$ cat config.mk
export PLATFORM = ihp-sg13g2
export DESIGN_NAME = gray_xfer_counter
export DESIGN_NICKNAME = d
export VERILOG_FILES = /design/src/rtl/gray_xfer_counter.sv
export SDC_FILE = /design/constraint.sdc
export NUM_CORES = 1
export LEC_CHECK = 0
export ABC_AREA = 1
export BUFFER_PORTS_ARGS = -buffer_cell sg13g2_buf_4
export CORE_AREA = 20 20 83 86
export CTS_CLUSTER_DIAMETER = 200
export DETAILED_ROUTE_END_ITERATION = 10
export DIE_AREA = 0 0 103 106
export PLACE_DENSITY = 0.4
export SYNTH_ARGS = -nofsm -noshare
export SYNTH_HDL_FRONTEND = slang
export SYNTH_SLANG_ARGS = --single-unit
$ cat constraint.sdc
create_clock -name clk -period 1.1 [get_ports clk]
set_clock_uncertainty 0.2 [all_clocks]
set_input_delay 0.11 -clock clk [delete_from_list [all_inputs] [get_ports clk]]
set_output_delay 0.11 -clock clk [all_outputs]
set_load 0.03 [all_outputs]
$ cat src/rtl/gray_xfer_counter.sv
// gray_xfer_counter: up/down event counter for fast-to-slow clock-domain crossings.
// The binary count and a registered Gray copy update on the same edge. The Gray
// copy changes one bit per step, so a slower domain can take gray_count through a
// 2-FF synchroniser without multi-bit skew. Only gray_count should cross domains.
module gray_xfer_counter #(
  parameter int WIDTH    = 4,   // count width in bits, >= 2
  parameter bit SATURATE = 1'b0, // 0: wrap modulo 2^WIDTH, 1: hold at the limits
  parameter bit DOWN_EN  = 1'b1  // 1: up_dn honoured, 0: always count up
) (
  input  logic             clk,
  input  logic             reset_n,
  input  logic             en,
  input  logic             up_dn,
  input  logic             clr,
  output logic [WIDTH-1:0] bin_count,
  output logic [WIDTH-1:0] gray_count,
  output logic             wrap,
  output logic             sat_hit
);

  localparam logic [WIDTH-1:0] MAX_VAL = {WIDTH{1'b1}};
  localparam logic [WIDTH-1:0] ONE     = WIDTH'(1);

  logic [WIDTH-1:0] bin_q, bin_d;
  logic [WIDTH-1:0] gray_q, gray_d;
  logic             wrap_q, wrap_d;
  logic             sat_q, sat_d;
  logic             dir_up;
  logic             at_limit;

  // Next-state: clr beats en, en beats hold; gray derives from the next binary value.
  always_comb begin
    // NOTE: every signal gets a default first so no path leaves it unassigned (no latch).
    bin_d    = bin_q;
    wrap_d   = 1'b0;
    sat_d    = 1'b0;
    dir_up   = DOWN_EN ? up_dn : 1'b1;
    at_limit = dir_up ? (bin_q == MAX_VAL) : (bin_q == '0);

    if (clr) begin
      bin_d = '0;
    end else if (en) begin
      if (SATURATE && at_limit) begin
        sat_d = 1'b1;
      end else begin
        bin_d  = dir_up ? (bin_q + ONE) : (bin_q - ONE);
        // In wrap mode, stepping off a limit is exactly the wrap event.
        wrap_d = at_limit;
      end
    end

    gray_d = bin_d ^ (bin_d >> 1);
  end

  // State register: async clear, otherwise load all next-state values together.
  always_ff @(posedge clk or negedge reset_n) begin
    if (!reset_n) begin
      bin_q  <= '0;
      gray_q <= '0;
      wrap_q <= 1'b0;
      sat_q  <= 1'b0;
    end else begin
      // NOTE: non-blocking so every register samples the pre-edge values of the others.
      bin_q  <= bin_d;
      gray_q <= gray_d;
      wrap_q <= wrap_d;
      sat_q  <= sat_d;
    end
  end

  assign bin_count  = bin_q;
  assign gray_count = gray_q;
  assign wrap       = wrap_q;
  assign sat_hit    = sat_q;

endmodule

==> reports/metrics.yaml <==
outcome:
  status: "finished clean"
pwr:
  leakage_uw: 0.167
  peakVddDrop_v: 0.00324
  power_density_nw_per_um2: 656
worst_setup_path:
  reg2reg_to: "gray_count[2]"
  r2r_start: "bin_count[1]"
  path_class: "flop to flop"
  cp.required_ns: 0.93
  worstPathArrival_ns: 0.91
  start_kind: "flop"
  r2r.worst_path.cells: 8
  end_kind: "flop"
  worstPathMaxFanout: 3
  ff2ff_setup_slack_ns: 0.02
cts:
  numCtsBuffers: 3
  cts_tree: "built"
  clkTransAtPathRegs_ns: 0.05
  cts.sinks: 8
  clk_path_buf_depth: 2
  clockRootBuffer: "buf_2"
  cts.htree.levels: 1
  clk_latency_ns: 0.15
yosys:
  ys_ff_latch: 8
  yosysSeqAreaShare: 0.467
  synth_area_sq_um: 840
  syn-num-nets: 60
  yosys_warnings: 1
  avgSynthCellArea_sq_um: 15.3
  yosys.cell_types.count: 20
  synth_cells: 55
finish:
  post-route-util: 0.308
  diodes: 0
  area_delta_synth_final_pct: 38.4
  postLayoutCellArea_sq_um: 1160
  layout_common_cells: "buf_4, buf_1, inv_1, dfrbpq_1"
  final_common_cell: "buf_4"
  fin_cells: 80
  fin_nets: 86
  drive_gt1_frac: 0.425
grt:
  grt_usage: 0.0237
  grt_pass1_wl_um: 2760
  gr-total-overflow: 0
  grt_pass1_vias: 442
  grt_max_degree: 9
  antenna_found_initial: 0
routing:
  vias: 408
  ant_nets: 0
  drcViolationCount: 0
  routed_wl_um: 1690
  metal2_length_um: 923
  metal3_length_um: 766
  wl_metal4_um: 1
  drt_iter0_markers: 14
  dr.pass1.iters: 2
  wire_per_inst_um: 21.1
  vias_per_cell: 5.10
placement:
  port_buffers: 13
  gp_congestion: 0.476
  post-dp-hpwl_um: 1320
  dp_cells: 73
  place_area_sq_um: 1060
die:
  rows: 16
  die_width_um: 103
  initial_core_util: 0.223
  ios: 15
  taps: 0
  core_area_sq_um: 3770
  dieArea_sq_um: 10900
  dieHeight_um: 106
sta:
  final_hold_viol_count: 0
  drv_slew: 0
  drv_fanout: 0
  period_needed_ns: 1.08
  relSlewSlack: 0.946
  period_share: 0.981
  finalSetupViolCount: 0
  hold_slack_ns: 0.0235
  rsz0062_at_grt: "yes"
  worst_pin_slew_ns: 0.136
  max_freq_mhz: 926
min_path:
  holdPathEnd: "bin_count[3]"
  hp-class: "primary input to flop"
  holdPathStages: 4
  hp-start: "clr"
job:
  max_cap_violations: 0
[what timing repair did]
item,CTS,global route
resized for setup,4,4
setup buffers,2,0
hold buffers,2,0
hold endpoints to repair,10,0
gates cloned,0,0
pin swaps,2,6
endpoints found under the setup margin,1,4
[sequential cells by signal (all words and copies together), names as in the netlist]
register    cells
bin_count       4
gray_count      3
wrap            1
[kinds of logic (layout without fill, tap and decap cells)]
kind of cell	after synthesis	after routing	synth area share
flip-flops	8	8	0.467
AND/OR/NAND/NOR	24	24	0.255
other	1	1	0.00864
buffers and inverters	9	34	0.0842
AO/OA/AOI/OAI	8	8	0.0994
XOR/XNOR	5	5	0.0864
[layout make-up]
| cell class | instances | area [sq um] |
|---|---|---|
| Clock buffer | 4 | 34.5 |
| Fill cell | 265 | 2610 |
| Inverter | 6 | 38.1 |
| Multi-Input combinational cell | 37 | 397 |
| Sequential cell | 8 | 397 |
| Tie cell | 1 | 7.26 |
| Timing Repair Buffer | 24 | 288 |
[metrics by stage]
stage | setup TNS (ns) | total power (uW) | setup slack, ns
floorplan | 0 | 556 | 0.0197
global placement | -0.00284 | 633 | -0.00284
detailed placement | 0 | 632 | 0.00693
CTS | 0 | 768 | 0.0106
global route | -0.148 | 803 | -0.0560
finish | 0 | 763 | 0.0205
[how the worst max path moves through the flow]
| stage | slack, ns | startpoint | endpoint | cells after the start |
|---|---|---|---|---|
| floorplan | 0.02 | bin_count[0] | gray_count[2] | 8 |
| global placement | -0.003 | bin_count[2] | gray_count[2] | 8 |
| detailed placement | 0.007 | bin_count[2] | gray_count[2] | 8 |
| CTS | 0.01 | bin_count[1] | gray_count[2] | 8 |
| global route | -0.06 | bin_count[1] | gray_count[2] | 8 |
| finish | 0.02 | bin_count[1] | gray_count[2] | 8 |
[routing by layer]
metal / GRT usage / share of wire
Metal5: 0 / 0
Metal4: 0 / 0.00059
Metal3: 0.0379 / 0.45
Metal2: 0.0602 / 0.55
[synth_stat cells]
library cell,instances,area (sq um)
dfrbpq_1,8,392
nor2_1,7,50.8
inv_1,6,32.7
nand2_1,5,36.3
a21oi_1,4,36.3
nand2_2,3,32.7
nand3_1,3,27.2
xor2_1,3,43.5
a21oi_2,2,29.0
buf_1,2,14.5
o21ai_1,2,18.1
xnor2_1,2,29.0
and2_1,1,9.07
buf_8,1,23.6
nand2b_2,1,14.5
nand4_1,1,10.9
nor2b_2,1,12.7
nor3_1,1,9.07
nor4_1,1,10.9
tielo,1,7.26
[report_power, final]
| group | switching (uW) | total, uW | internal, uW |
|---|---|---|---|
| combinational | 103 | 191 | 87.4 |
| sequential | 13.8 | 448 | 434 |
| clock | 60.5 | 125 | 64.0 |
[worst max-delay path, cell delays in order (launching register included)]
cell	delay (ns)
dfrbpq_2	0.22
xnor2_1	0.10
nand3_1	0.08
nand2_1	0.07
nand2_2	0.05
nand2_2	0.03
nor2b_2	0.11
nand2b_2	0.05
nand2_2	0.03
No activity file was read; power rests on OpenSTA's default activity.
